`config.mk`:
```
export PLATFORM = ihp-sg13g2
export DESIGN_NAME = pipelinediv_hs
export DESIGN_NICKNAME = d
export VERILOG_FILES = /design/src/rtl/pipediv_pkg.sv /design/src/rtl/divstage.sv /design/src/rtl/pipelinediv_hs.sv
export SDC_FILE = /design/constraint.sdc
export NUM_CORES = 1
export LEC_CHECK = 0
export BUFFER_PORTS_ARGS = -buffer_cell sg13g2_buf_4
export CORE_UTILIZATION = 50
export CTS_CLUSTER_SIZE = 5
export DETAILED_ROUTE_END_ITERATION = 12
export PLACE_DENSITY = 0.68
export SLEW_MARGIN = 20
export SYNTH_ARGS = -nofsm -noshare
export SYNTH_HDL_FRONTEND = slang
export SYNTH_HIERARCHICAL = 1
export SYNTH_SLANG_ARGS = --single-unit
export TNS_END_PERCENT = 30
```
`constraint.sdc`:
```
create_clock -name clock -period 1.82 [get_ports clock]
set_input_delay 0.364 -clock clock [delete_from_list [all_inputs] [get_ports clock]]
set_output_delay 0.364 -clock clock [all_outputs]
set_load 0.01 [all_outputs]
```
`src/rtl/pipediv_pkg.sv`:
```
// Shared types and width helpers for the pipelined restoring divider.
package pipediv_pkg;

    // Per-stage control flags. Packages cannot take parameters, so the
    // width-dependent fields are added around this struct in the top module.
    typedef struct packed {
        logic valid;  // stage holds an operation
        logic q_neg;  // quotient must be negated at the output
        logic r_neg;  // remainder must be negated at the output
        logic dbz;    // divisor was zero
        logic sgn;    // operation was signed
    } stage_ctl_t;

    // Partial remainder width: divisor shifted by up to DIVIDENDLEN-1 bits.
    function automatic int rem_w(input int dl, input int dvl);
        return dl + dvl - 1;
    endfunction

    // Trial-subtraction width: one extra bit to catch the borrow.
    function automatic int diff_w(input int dl, input int dvl);
        return rem_w(dl, dvl) + 1;
    endfunction

endpackage

```
`src/rtl/divstage.sv`:
```
// One restoring-division step: resolves the quotient bit at BITPOS.
module divstage
    import pipediv_pkg::*;
#(
    parameter int DIVIDENDLEN = 16,
    parameter int DIVISORLEN  = 8,
    parameter int BITPOS      = 0
) (
    input  logic [rem_w(DIVIDENDLEN, DIVISORLEN)-1:0] rem_in,
    input  logic [DIVISORLEN-1:0]                     dvs,
    output logic [rem_w(DIVIDENDLEN, DIVISORLEN)-1:0] rem_out,
    output logic                                      qbit
);
    localparam int RW = rem_w(DIVIDENDLEN, DIVISORLEN);

    logic [RW-1:0]                                 shifted;
    logic [diff_w(DIVIDENDLEN, DIVISORLEN)-1:0]    diff;

    // Trial subtract; keep the difference only when it did not borrow.
    always_comb begin
        shifted = {{(DIVIDENDLEN-1){1'b0}}, dvs} << BITPOS;
        diff    = {1'b0, rem_in} - {1'b0, shifted};
        qbit    = ~diff[RW];
        rem_out = qbit ? diff[RW-1:0] : rem_in;
    end

endmodule

```
`src/rtl/pipelinediv_hs.sv`:
```
// Fully pipelined signed/unsigned divider with valid/ready handshake.
// Stage 0 registers magnitudes, stages 1..DIVIDENDLEN each resolve one
// quotient bit, and the output registers apply the sign fix-up.
module pipelinediv_hs
    import pipediv_pkg::*;
#(
    parameter int DIVIDENDLEN = 16,
    parameter int DIVISORLEN  = 8,
    parameter int TAGLEN      = 4
) (
    input  logic                   clock,
    input  logic                   reset_n,
    input  logic                   in_valid,
    output logic                   in_ready,
    input  logic                   in_signed,
    input  logic [TAGLEN-1:0]      in_tag,
    input  logic [DIVIDENDLEN-1:0] dividend,
    input  logic [DIVISORLEN-1:0]  divisor,
    output logic                   out_valid,
    input  logic                   out_ready,
    output logic [DIVIDENDLEN-1:0] quotient,
    output logic [DIVISORLEN-1:0]  remainder,
    output logic                   out_div_by_zero,
    output logic [TAGLEN-1:0]      out_tag,
    output logic                   busy
);
    localparam int DL  = DIVIDENDLEN;
    localparam int DVL = DIVISORLEN;
    localparam int RW  = rem_w(DL, DVL);

    typedef struct packed {
        stage_ctl_t        ctl;
        logic [RW-1:0]     rem;
        logic [DVL-1:0]    dvs;
        logic [DL-1:0]     quo;
        logic [TAGLEN-1:0] tag;
    } stage_t;

    // pipe[0] is the input stage, pipe[k+1] holds the result of division step k.
    stage_t                  pipe [DL+1];
    stage_t                  in_stage;
    logic                    adv;
    logic [DL-1:0][RW-1:0]   rem_nxt;
    logic [DL-1:0]           qbit;
    logic                    dvd_neg;
    logic                    dvs_neg;
    logic [DL-1:0]           dvd_mag;
    logic [DVL-1:0]          dvs_mag;
    logic [DL-1:0]           q_fix;
    logic [DVL-1:0]          r_fix;
    logic                    unused_tail;

    // Single advance enable: the whole pipe moves only if the output can.
    assign adv      = !out_valid || out_ready;
    assign in_ready = adv;

    // Input conditioning: magnitudes and result signs.
    always_comb begin
        in_stage = '0;
        dvd_neg  = in_signed & dividend[DL-1];
        dvs_neg  = in_signed & divisor[DVL-1];
        dvd_mag  = dvd_neg ? -dividend : dividend;
        dvs_mag  = dvs_neg ? -divisor  : divisor;
        in_stage.ctl.valid = in_valid;
        in_stage.ctl.q_neg = dvd_neg ^ dvs_neg;
        in_stage.ctl.r_neg = dvd_neg;
        in_stage.ctl.dbz   = (divisor == '0);
        in_stage.ctl.sgn   = in_signed;
        in_stage.rem       = {{(DVL-1){1'b0}}, dvd_mag};
        in_stage.dvs       = dvs_mag;
        in_stage.tag       = in_tag;
    end

    for (genvar k = 0; k < DL; k++) begin : g_stage
        divstage #(
            .DIVIDENDLEN (DL),
            .DIVISORLEN  (DVL),
            .BITPOS      (DL-1-k)
        ) u_divstage (
            .rem_in  (pipe[k].rem),
            .dvs     (pipe[k].dvs),
            .rem_out (rem_nxt[k]),
            .qbit    (qbit[k])
        );
    end

    // Sign fix-up. A zero divisor forces all-ones; the remainder negation
    // then reproduces the raw dividend low bits in signed mode too.
    always_comb begin
        q_fix = pipe[DL].quo;
        if (pipe[DL].ctl.dbz)
            q_fix = '1;
        else if (pipe[DL].ctl.q_neg)
            q_fix = -pipe[DL].quo;
        r_fix = pipe[DL].rem[DVL-1:0];
        if (pipe[DL].ctl.r_neg)
            r_fix = -pipe[DL].rem[DVL-1:0];
    end

    // Fields of the last division stage that the output does not need.
    assign unused_tail = ^{pipe[DL].rem[RW-1:DVL], pipe[DL].dvs, pipe[DL].ctl.sgn};

    // Pipeline registers: all stages advance together or all hold.
    always_ff @(posedge clock) begin
        if (!reset_n) begin
            for (int i = 0; i <= DL; i++)
                pipe[i] <= '0;
            out_valid       <= 1'b0;
            quotient        <= '0;
            remainder       <= '0;
            out_div_by_zero <= 1'b0;
            out_tag         <= '0;
        end else if (adv) begin
            pipe[0] <= in_stage;
            for (int k = 0; k < DL; k++) begin
                pipe[k+1]             <= pipe[k];
                pipe[k+1].rem         <= rem_nxt[k];
                pipe[k+1].quo[DL-1-k] <= qbit[k];
            end
            out_valid       <= pipe[DL].ctl.valid;
            quotient        <= q_fix;
            remainder       <= r_fix;
            out_div_by_zero <= pipe[DL].ctl.dbz;
            out_tag         <= pipe[DL].tag;
        end
    end

    // Busy whenever any stage, including the output register, is occupied.
    always_comb begin
        busy = out_valid;
        for (int i = 0; i <= DL; i++)
            busy = busy | pipe[i].ctl.valid;
    end

endmodule

```
`ihp-sg13g2_excerpts/config.mk`:
```
# Some lines of ihp-sg13g2/config.mk
# The design's config.mk overrides what is set with ?=.
export DONT_USE_CELLS += \
sg13g2_lgcp_1 \
sg13g2_sighold \
sg13g2_slgcp_1 \
sg13g2_dfrbp_2
export MIN_ROUTING_LAYER    ?= Metal2
export MAX_ROUTING_LAYER    ?= Metal5
```
`ihp-sg13g2_excerpts/tech.lef`:
```
# Some lines of ihp-sg13g2/lef/sg13g2_tech.lef
LAYER Metal2
  TYPE ROUTING ;
  DIRECTION VERTICAL ;
  PITCH 0.48 ;
  WIDTH 0.20 ;
END Metal2
LAYER Metal3
  TYPE ROUTING ;
  DIRECTION HORIZONTAL ;
  PITCH 0.42 ;
  WIDTH 0.20 ;
END Metal3
LAYER Metal4
  TYPE ROUTING ;
  DIRECTION VERTICAL ;
  PITCH 0.48 ;
  WIDTH 0.20 ;
END Metal4
LAYER Metal5
  TYPE ROUTING ;
  DIRECTION HORIZONTAL ;
  PITCH 0.42 ;
  WIDTH 0.20 ;
END Metal5
# Some lines of ihp-sg13g2/lef/sg13g2_stdcell.lef
SITE CoreSite
  CLASS CORE ;
  SIZE 0.48 BY 3.78 ;
END CoreSite
```
`ihp-sg13g2_excerpts/setRC.tcl`:
```
# Some lines of ihp-sg13g2/setRC.tcl
# Resistance in kohm and capacitance in pF, per um of wire. Final timing uses extracted values instead.
set_layer_rc -layer Metal2 -resistance 2.53519E-03 -capacitance 1.69121E-04
set_layer_rc -layer Metal3 -resistance 1.54329E-03 -capacitance 1.82832E-04
set_layer_rc -layer Metal4 -resistance 6.31424E-04 -capacitance 1.66454E-04
set_layer_rc -layer Metal5 -resistance 6.84051E-04 -capacitance 8.57431E-05
set_wire_rc -signal -resistance 2.07259E-03 -capacitance 1.73072E-04
set_wire_rc -clock -resistance 2.48603E-03 -capacitance 1.44812E-04
```
`ihp-sg13g2_excerpts/cells.lib`:
```
/* An excerpt, not the whole library; the values are those that the flow read. Cells: for some kinds
   of gate, the type with the most total area after synthesis. Some cells of the worst setup path
   after layout are included. Delay tables are given for some arcs of that path, cut to the rows and
   columns near its slews and loads. Further tables are examples, with their first few index points
   only. Everything else is left out. */
/* ihp-sg13g2/lib/sg13g2_stdcell_typ_1p20V_25C.lib */
library (sg13g2_stdcell_typ_1p20V_25C) {
  delay_model : table_lookup;
  capacitive_load_unit (1,pf);
  leakage_power_unit : "1pW";
  time_unit : "1ns";
  voltage_unit : "1V";
  input_threshold_pct_fall : 50;
  input_threshold_pct_rise : 50;
  nom_temperature : 25;
  nom_voltage : 1.2;
  output_threshold_pct_fall : 50;
  output_threshold_pct_rise : 50;
  slew_lower_threshold_pct_fall : 20;
  slew_lower_threshold_pct_rise : 20;
  slew_upper_threshold_pct_fall : 80;
  slew_upper_threshold_pct_rise : 80;
  operating_conditions (sg13g2_stdcell_typ_1p20V_25C) {
    process : 1;
    temperature : 25;
    voltage : 1.2;
  }
  power_lut_template (POWER_7x7ds1) {
    variable_1 : input_transition_time;
    variable_2 : total_output_net_capacitance;
  }
  lu_table_template (TIMING_DELAY_7x7ds1) {
    variable_1 : input_net_transition;
    variable_2 : total_output_net_capacitance;
  }
  power_lut_template (passive_POWER_7x1ds1) {
    variable_1 : input_transition_time;
  }
  cell (sg13g2_a21oi_1) {
    area : 9.072;
    cell_leakage_power : 114.477;
    pin (Y) {
      direction : "output";
      function : "!((A1*A2)+B1)";
      max_capacitance : 0.3;
    }
    pin (A1) {
      direction : "input";
      capacitance : 0.00301392;
      rise_capacitance : 0.00298592;
      fall_capacitance : 0.00304192;
    }
    pin (A2) {
      direction : "input";
      capacitance : 0.00304949;
      rise_capacitance : 0.00309582;
      fall_capacitance : 0.00300316;
    }
    pin (B1) {
      direction : "input";
      capacitance : 0.00287829;
      rise_capacitance : 0.0029488;
      fall_capacitance : 0.00280779;
    }
  }
  cell (sg13g2_a21oi_2) {
    area : 14.5152;
    pin (Y) {
      direction : "output";
      function : "!((A1*A2)+B1)";
      max_capacitance : 0.6;
      timing () {
        related_pin : "A2";
        timing_sense : negative_unate;
        timing_type : combinational;
        cell_fall (TIMING_DELAY_7x7ds1) {
          index_1 ("0.0186, 0.0966");
          index_2 ("0.001, 0.0468, 0.078");
          values ( \
            "0.0407251, 0.137925, 0.202065", \
            "0.0687005, 0.175312, 0.239961" \
          );
        }
      }
    }
    pin (A1) {
      direction : "input";
      capacitance : 0.00581304;
      rise_capacitance : 0.00575811;
      fall_capacitance : 0.00586796;
    }
    pin (A2) {
      direction : "input";
      capacitance : 0.00608028;
      rise_capacitance : 0.00617136;
      fall_capacitance : 0.0059892;
    }
    pin (B1) {
      direction : "input";
      capacitance : 0.00564011;
      rise_capacitance : 0.00578165;
      fall_capacitance : 0.00549856;
    }
  }
  cell (sg13g2_buf_1) {
    area : 7.2576;
    pin (X) {
      direction : "output";
      function : "A";
      max_capacitance : 0.3;
      timing () {
        related_pin : "A";
        timing_sense : positive_unate;
        timing_type : combinational;
        cell_fall (TIMING_DELAY_7x7ds1) {
          index_1 ("0.0186, 0.0966, 0.174");
          index_2 ("0.001, 0.0234");
          values ( \
            "0.0526983, 0.107891", \
            "0.0854813, 0.142136", \
            "0.105421, 0.163464" \
          );
        }
      }
    }
    pin (A) {
      direction : "input";
      capacitance : 0.00226339;
      rise_capacitance : 0.00229273;
      fall_capacitance : 0.00223405;
    }
  }
  cell (sg13g2_buf_4) {
    area : 14.5152;
    cell_leakage_power : 337.354;
    pin (X) {
      direction : "output";
      function : "A";
      max_capacitance : 1.2;
    }
    pin (A) {
      direction : "input";
      capacitance : 0.00370215;
      rise_capacitance : 0.0038592;
      fall_capacitance : 0.00354511;
    }
  }
  cell (sg13g2_dfrbpq_1) {
    area : 48.9888;
    cell_leakage_power : 510.516;
    pin (Q) {
      direction : "output";
      function : "IQ";
      max_capacitance : 0.3;
      timing () {
        related_pin : "CLK";
        timing_sense : non_unate;
        timing_type : rising_edge;
        cell_fall (TIMING_DELAY_7x7ds1) {
          index_1 ("0.0186, 0.0966, 0.174");
          index_2 ("0.039, 0.0648");
          values ( \
            "0.243731, 0.300859", \
            "0.281603, 0.338701", \
            "0.306819, 0.363899" \
          );
        }
      }
    }
    pin (CLK) {
      direction : "input";
      capacitance : 0.00276968;
      rise_capacitance : 0.00296935;
      fall_capacitance : 0.00253673;
      internal_power () {
        rise_power (passive_POWER_7x1ds1) {
          index_1 ("0.0186, 0.0966");
          values ( \
            "0.0110468, 0.0106605" \
          );
        }
      }
    }
    pin (D) {
      direction : "input";
      capacitance : 0.00141962;
      rise_capacitance : 0.00140953;
      fall_capacitance : 0.00142972;
    }
    pin (RESET_B) {
      direction : "input";
      capacitance : 0.00508666;
      rise_capacitance : 0.00509659;
      fall_capacitance : 0.00507838;
    }
    ff (IQ,IQN) {
      clear : "RESET_B'";
      clocked_on : "CLK";
      next_state : "D";
    }
  }
  cell (sg13g2_nand2_1) {
    area : 7.2576;
    cell_leakage_power : 81.2456;
    pin (Y) {
      direction : "output";
      function : "!(A*B)";
      max_capacitance : 0.3;
      internal_power () {
        related_pin : "B";
        rise_power (POWER_7x7ds1) {
          index_1 ("0.0186, 0.0966, 0.174");
          index_2 ("0.001, 0.0234");
          values ( \
            "0.00191815, 0.00206323", \
            "0.00176814, 0.00192937", \
            "0.00188254, 0.00186873" \
          );
        }
      }
    }
    pin (A) {
      direction : "input";
      capacitance : 0.00288593;
      rise_capacitance : 0.00292764;
      fall_capacitance : 0.00284422;
    }
    pin (B) {
      direction : "input";
      capacitance : 0.00297812;
      rise_capacitance : 0.00309603;
      fall_capacitance : 0.0028602;
    }
  }
  cell (sg13g2_nand3_1) {
    area : 9.072;
    pin (Y) {
      direction : "output";
      function : "!(A*B*C)";
      max_capacitance : 0.3;
      timing () {
        related_pin : "B";
        timing_sense : negative_unate;
        timing_type : combinational;
        cell_fall (TIMING_DELAY_7x7ds1) {
          index_1 ("0.0966, 0.174, 0.3294, 0.6408");
          index_2 ("0.001, 0.0234");
          values ( \
            "0.0793009, 0.223065", \
            "0.0964369, 0.254611", \
            "0.119542, 0.308527", \
            "0.151558, 0.395689" \
          );
        }
      }
    }
    pin (A) {
      direction : "input";
      capacitance : 0.00287977;
      rise_capacitance : 0.00291574;
      fall_capacitance : 0.0028438;
    }
    pin (B) {
      direction : "input";
      capacitance : 0.00300949;
      rise_capacitance : 0.00311491;
      fall_capacitance : 0.00290407;
    }
    pin (C) {
      direction : "input";
      capacitance : 0.00297917;
      rise_capacitance : 0.00310025;
      fall_capacitance : 0.00285809;
    }
  }
  cell (sg13g2_nand4_1) {
    area : 10.8864;
    pin (Y) {
      direction : "output";
      function : "!(A*B*C*D)";
      max_capacitance : 0.3;
      timing () {
        related_pin : "D";
        timing_sense : negative_unate;
        timing_type : combinational;
        cell_rise (TIMING_DELAY_7x7ds1) {
          index_1 ("0.0966, 0.174, 0.3294");
          index_2 ("0.001, 0.0234");
          values ( \
            "0.0675785, 0.143957", \
            "0.0875561, 0.180406", \
            "0.114669, 0.238489" \
          );
        }
      }
    }
    pin (A) {
      direction : "input";
      capacitance : 0.00287103;
      rise_capacitance : 0.00290247;
      fall_capacitance : 0.00283958;
    }
    pin (B) {
      direction : "input";
      capacitance : 0.00301034;
      rise_capacitance : 0.00310698;
      fall_capacitance : 0.00291369;
    }
    pin (C) {
      direction : "input";
      capacitance : 0.00302907;
      rise_capacitance : 0.00313842;
      fall_capacitance : 0.00291972;
    }
    pin (D) {
      direction : "input";
      capacitance : 0.00299934;
      rise_capacitance : 0.00312127;
      fall_capacitance : 0.00287742;
    }
  }
  cell (sg13g2_nor4_2) {
    area : 21.7728;
    pin (Y) {
      direction : "output";
      function : "!(A+B+C+D)";
      max_capacitance : 0.6;
      timing () {
        related_pin : "A";
        timing_sense : negative_unate;
        timing_type : combinational;
        cell_rise (TIMING_DELAY_7x7ds1) {
          index_1 ("0.0186, 0.0966, 0.174");
          index_2 ("0.001, 0.0468");
          values ( \
            "0.111204, 0.386114", \
            "0.13666, 0.41212", \
            "0.153314, 0.431654" \
          );
        }
      }
    }
    pin (A) {
      direction : "input";
      capacitance : 0.00575888;
      rise_capacitance : 0.00569235;
      fall_capacitance : 0.0058254;
    }
    pin (B) {
      direction : "input";
      capacitance : 0.00571716;
      rise_capacitance : 0.00569981;
      fall_capacitance : 0.0057345;
    }
    pin (C) {
      direction : "input";
      capacitance : 0.00567206;
      rise_capacitance : 0.00570015;
      fall_capacitance : 0.00564397;
    }
    pin (D) {
      direction : "input";
      capacitance : 0.00553397;
      rise_capacitance : 0.00571868;
      fall_capacitance : 0.00534926;
    }
  }
  cell (sg13g2_xnor2_1) {
    area : 14.5152;
    cell_leakage_power : 194.767;
    pin (Y) {
      direction : "output";
      function : "!(A^B)";
      max_capacitance : 0.3;
      timing () {
        related_pin : "B";
        timing_sense : non_unate;
        timing_type : combinational;
        cell_rise (TIMING_DELAY_7x7ds1) {
          index_1 ("0.0966, 0.174, 0.3294");
          index_2 ("0.001, 0.0234");
          values ( \
            "0.0754391, 0.216223", \
            "0.0931871, 0.250497", \
            "0.117208, 0.310498" \
          );
        }
      }
    }
    pin (A) {
      direction : "input";
      capacitance : 0.00562179;
      rise_capacitance : 0.00565498;
      fall_capacitance : 0.0055886;
    }
    pin (B) {
      direction : "input";
      capacitance : 0.00508831;
      rise_capacitance : 0.00510961;
      fall_capacitance : 0.00506701;
    }
  }
}
```
# == After elaboration in Yosys (flattened, before gate mapping) ==
# Memory sizes are Yosys's and may differ from the RTL's.
# Index checks and enable logic that the tools add are counted.
# word_totals
register_bits,30
input_bits,33
latch_bits,0
mem_bits_rw,952
output_inout_bits,32
elab_cells,188
mem_count,1
rom_bits,0
# op_classes
n_bitwise,85
eq_ne,0
mux,74
n_lt_le_gt_ge,0
div,0
n_addsub,20
n_reduce_logical,3
shift,0
mul,0
# mem_list
name,depth,width,read_ports,rd_ports_with_merged_regs,wr,line_no,source
pipe,17,56,17,0,17,pipelinediv_hs.sv:40,stage_t pipe [DL+1];
# ops
cell,count
2-to-1 mux 56 bit,17
2-to-1 mux 23 bit,32
bitwise OR 1 bit,66
2-to-1 mux 16 bit,3
negator 16 bit,2
subtractor 23 x 10 -> 24 bit,1
subtractor 23 x 11 -> 24 bit,1
subtractor 23 x 12 -> 24 bit,1
subtractor 23 x 13 -> 24 bit,1
subtractor 23 x 14 -> 24 bit,1
subtractor 23 x 15 -> 24 bit,1
subtractor 23 x 16 -> 24 bit,1
subtractor 23 x 17 -> 24 bit,1
subtractor 23 x 18 -> 24 bit,1
subtractor 23 x 19 -> 24 bit,1
subtractor 23 x 20 -> 24 bit,1
subtractor 23 x 21 -> 24 bit,1
subtractor 23 x 22 -> 24 bit,1
subtractor 23 x 23 -> 24 bit,1
subtractor 23 x 8 -> 24 bit,1
subtractor 23 x 9 -> 24 bit,1
2-to-1 mux 1 bit,20
2-to-1 mux 8 bit,2
negator 8 bit,2
6 further kinds,22

# == Longest topological paths before layout ==
# An unclocked memory read counts as a cell.
# logic_depth
ltp_word,18
ltp_mapped,12
mapped_depth_nobuf,11

# == Cells and area by module ==
# The synthesis kept the hierarchy.
# by_module_without_submodules
module,n_inst,cells_per_inst,seq_area_each_um2,area_each_um2
pipelinediv_hs,1,3665,39142.1,63908.4
divstage at g_stage[14].u_divstage,1,147,0.0,1549.5
divstage at g_stage[15].u_divstage,1,152,0.0,1498.6
divstage at g_stage[13].u_divstage,1,145,0.0,1495.1
divstage at g_stage[9].u_divstage,1,138,0.0,1384.3
divstage at g_stage[8].u_divstage,1,118,0.0,1226.5
divstage at g_stage[10].u_divstage,1,119,0.0,1224.6
divstage at g_stage[11].u_divstage,1,122,0.0,1212.0
divstage at g_stage[3].u_divstage,1,117,0.0,1184.8
divstage at g_stage[12].u_divstage,1,110,0.0,1144.9
divstage at g_stage[7].u_divstage,1,111,0.0,1134.0
divstage at g_stage[6].u_divstage,1,112,0.0,1108.6
divstage at g_stage[5].u_divstage,1,107,0.0,1066.8
divstage at g_stage[4].u_divstage,1,102,0.0,1016.0
3 more rows,n/a,n/a,n/a,n/a

# == Least setup slack after synthesis ==
# OpenSTA, ideal clock, no wires.
# synth_timing
path_type,reg-to-reg
startpoint,memory pipe[14][20] (netlist bit)
endpoint,memory pipe[15][40] (netlist bit)
period_less_slack_ps,1642
path_stages_with_launch,13
setup_slack_ps,178
arrival_ps,1516
required_time_ps,1694
setup_time_ps,126
path_cell_list,dfrbpq_1 nor2b_2 nor2_2 a221oi_1 o21ai_1 buf_4 o21ai_1 buf_4 buf_8 nand3_1 mux2_1 nand2_1 a21oi_1
# synth_rtl
item,line_no
start: declaration,pipelinediv_hs.sv:40

# == Cells and area after synthesis, for the excerpt's cell types ==
# synth_cells_by_type
cell_type,count,area_um2
dfrbpq_1,799,39142.1
nand2_1,1631,11837.1
a21oi_1,913,8282.7
xnor2_1,164,2380.5
buf_4,141,2046.6
buf_1,218,1582.2
nand3_1,76,689.5
nor4_2,27,587.9
nand4_1,29,315.7
a21oi_2,8,116.1
types not in the excerpt (38),1551,16009.5
all cells,5557,82989.9

# == Worst setup path after layout, arc by arc ==
# Extracted parasitics: loads include the wires, and delays are computed at the effective capacitance, not at the whole load.
# layout_launch
path_type,reg-to-reg
launch_clk_at_ns,0.3978
# layout_arcs
cell_type,pins,edges,wire_delay_in_ns,input_transition_ns,load_cap_pF,arc_delay_ns
dfrbpq_1,CLK -> Q,rise -> fall,0.0000,0.0204,0.0401,0.2462
nor2b_1,B_N -> Y,fall -> fall,0.0012,0.1279,0.0156,0.1368
nor4_2,A -> Y,fall -> rise,0.0002,0.0632,0.0211,0.2463
nand3_1,B -> Y,rise -> fall,0.0005,0.2296,0.0134,0.1981
nand4_1,D -> Y,fall -> rise,0.0002,0.1519,0.0073,0.1067
a21oi_2,A2 -> Y,rise -> fall,0.0001,0.0765,0.0109,0.0841
buf_1,A -> X,fall -> fall,0.0001,0.0573,0.0219,0.1209
nor3_1,A -> Y,fall -> rise,0.0004,0.0762,0.0064,0.1438
xnor2_1,B -> Y,rise -> rise,0.0001,0.1172,0.0108,0.1439
nand2_1,A -> Y,rise -> fall,0.0002,0.1256,0.0085,0.0982
a21oi_1,A2 -> Y,fall -> rise,0.0001,0.0748,0.0039,0.0926
# layout_path_end
arrival_ns,2.0184
required_time_ns,2.1049
setup_slack_ns,0.0865

==> impl_metrics.ini <==
[worst_setup_path]
cp-start-kind = flop
crit_fanout = 7
cp.arrival_ns = 2.02
slowest_delay_ns = 0.25
cp_num_buf_inv = 1
cp_slowest_cell = dfrbpq_1
crit_family = simple AND/OR/NAND/NOR gates
r2r_cells = 10
path_cells = nor2b_1 -> nor4_2 -> nand3_1 -> nand4_1 -> a21oi_2 -> buf_1 -> nor3_1 -> xnor2_1 -> nand2_1 -> a21oi_1
critPathCaptureType = flop
crit_type = reg -> reg
cp_num_cells = 10
cp.required_ns = 2.10

[place]
hpwl_um = 109000
port_buffers = 64
gp_congestion = 0.444
dp_cells = 6500
dpl_cell_area_sq_um = 88800

[timing]
fin_worst_skew_ns = 0.0268
slew_headroom = 0.851
tightest_slew_ns = 0.374
fin_crit_sh = 0.952
rsz0062_at_grt = true
drv_fanout = 1
slew_viol_final = 0
finalHoldViolCount = 0
finalSetupViolCount = 0
hold_slack_ns = 0.146
max_freq_mhz = 577
period_minus_slack_ns = 1.73

[yosys]
netlist_area_sq_um = 82500
ys_warn_count = 19
syn_area_per_cell_sq_um = 15.0
syn-instance-count = 5507

[drt]
vias_per_cell = 5.61
metal2Wirelength_um = 84100
wl_metal4_um = 3330
wire_per_inst_um = 21.2
drtAntennaViolNets = 0
wirelength_um = 143000
route.metal3.wl_um = 55400
drc_errors = 0
first_pass_iters = 5
drt_iter0_drc = 1794
num_vias = 37900

[finish]
drive_gt1_frac = 0.0736
final_cells = 6751
fin_util = 0.602
syn_to_final_growth_pct = 19.7
fin_nets = 6785
diodes = 0
design_area_sq_um = 98700

[die]
die-area_sq_um = 195000
rows = 107
initial_core_util = 0.503
die_h_um = 441
die_w_um = 441
taps = 0
ios = 65
core_sq_um = 164000

[min_path]
whs_path_depth = 3
hold_class = in -> reg

[outcome]
status = complete, but fails checks
failed_checks = max-fanout violations

[cts]
htreeDepth = 5
cts_sinks = 799
cts_made_buffers = 209
cts_buffer_depth = 4
root_buffer = buf_16
clk_latency_ns = 0.42
cts_hold_buf = 0
cts_tree = done
cts.clk_slew.worst_paths_ns = 0.02

[power_and_ir_drop]
ir_drop_uv = 19100
p_total_mw = 49.7
p_leak_nw = 4610
power.density_nw_per_um2 = 503

[global_routing]
antenna_found_initial = 0
grt_max_degree = 17
grt_first_pass_wirelength_um = 233000
grt_pass1_vias = 37800
grt_overflow = 0
track_usage = 0.0939

[run]
max_cap_violations = 0
[tightest hold or removal path, cell delays in order]
cell     delay (ns)
buf_4          0.06
nand2_1        0.04
a21oi_1        0.06
[repair_timing]
item,in CTS,in global routing
resized for setup,0,33
endpoints found under the setup margin,0,105
setup buffers,0,41
[where the power goes]
group	switching, mW	total (mW)	internal, mW
Clock	6.56	23.2	16.7
Sequential	0.258	24.5	24.3
Combinational	1.15	1.91	0.759
Total	7.97	49.7	41.7
[metrics by stage]
stage	setup slack [ns]	TNS (ns)
after detailed placement	0.0182	0
after floorplan	0.178	0
after CTS	0.0280	0
final	0.0865	0
after global routing	-0.0448	-0.378
after global placement	0.0676	0
[flip-flops by register name (all words and copies together), names as in the netlist]
| signal | count |
|---|---|
| remainder | 8 |
| out_valid | 1 |
| pipe | 769 |
| out_div_by_zero | 1 |
| quotient | 16 |
| out_tag | 4 |
[per-layer routing]
metal | GRT usage | vias to the layer above | part of all wire
Metal2 | 0.254 | 16800 | 0.59
Metal1 | - | 20500 | -
Metal3 | 0.133 | 618 | 0.39
Metal4 | 0.000599 | 2 | 0.023
Metal5 | 0 | - | 0.000014
[placed cells by master (no fill, tap or decap), types with 22 or more instances in the layout]
cell and instances:
nand4_1 28, nor3_1 118, nor4_1 34, nand2b_1 101, buf_2 73, nor2_1 199
a21o_1 46, buf_1 514, nor4_2 26, and3_1 22, tielo 27, and2_1 43
mux2_1 64, tiehi 799, nand2_1 1625, o21ai_1 195, buf_4 72, a221oi_1 51
xor2_1 66, nand3_1 73, a21oi_1 904, buf_16 210, or3_1 28, or2_1 25
nor2b_1 106, dfrbpq_1 794, xnor2_1 164, inv_1 160
[final timing paths]
check / start / end / slack (ns)
max reg2reg: pipe[13][26] / pipe[14][35] / 0.09
max: pipe[13][26] / pipe[14][35] / 0.09
min: in_tag[3] / pipe[0][3] / 0.15
min reg2reg: pipe[11][11] / pipe[12][11] / 0.28
[area by class of cell]
| type | instances | area, sq um |
|---|---|---|
| Fill cell | 8792 | 65300 |
| Sequential cell | 799 | 39200 |
| Multi-Input combinational cell | 4071 | 37200 |
| Clock buffer | 209 | 9480 |
| Tie cell | 826 | 5990 |
| Timing Repair Buffer | 679 | 5930 |
| Inverter | 166 | 938 |
| Clock inverter | 1 | 5.44 |
Power figures use the tool's default switching activity.
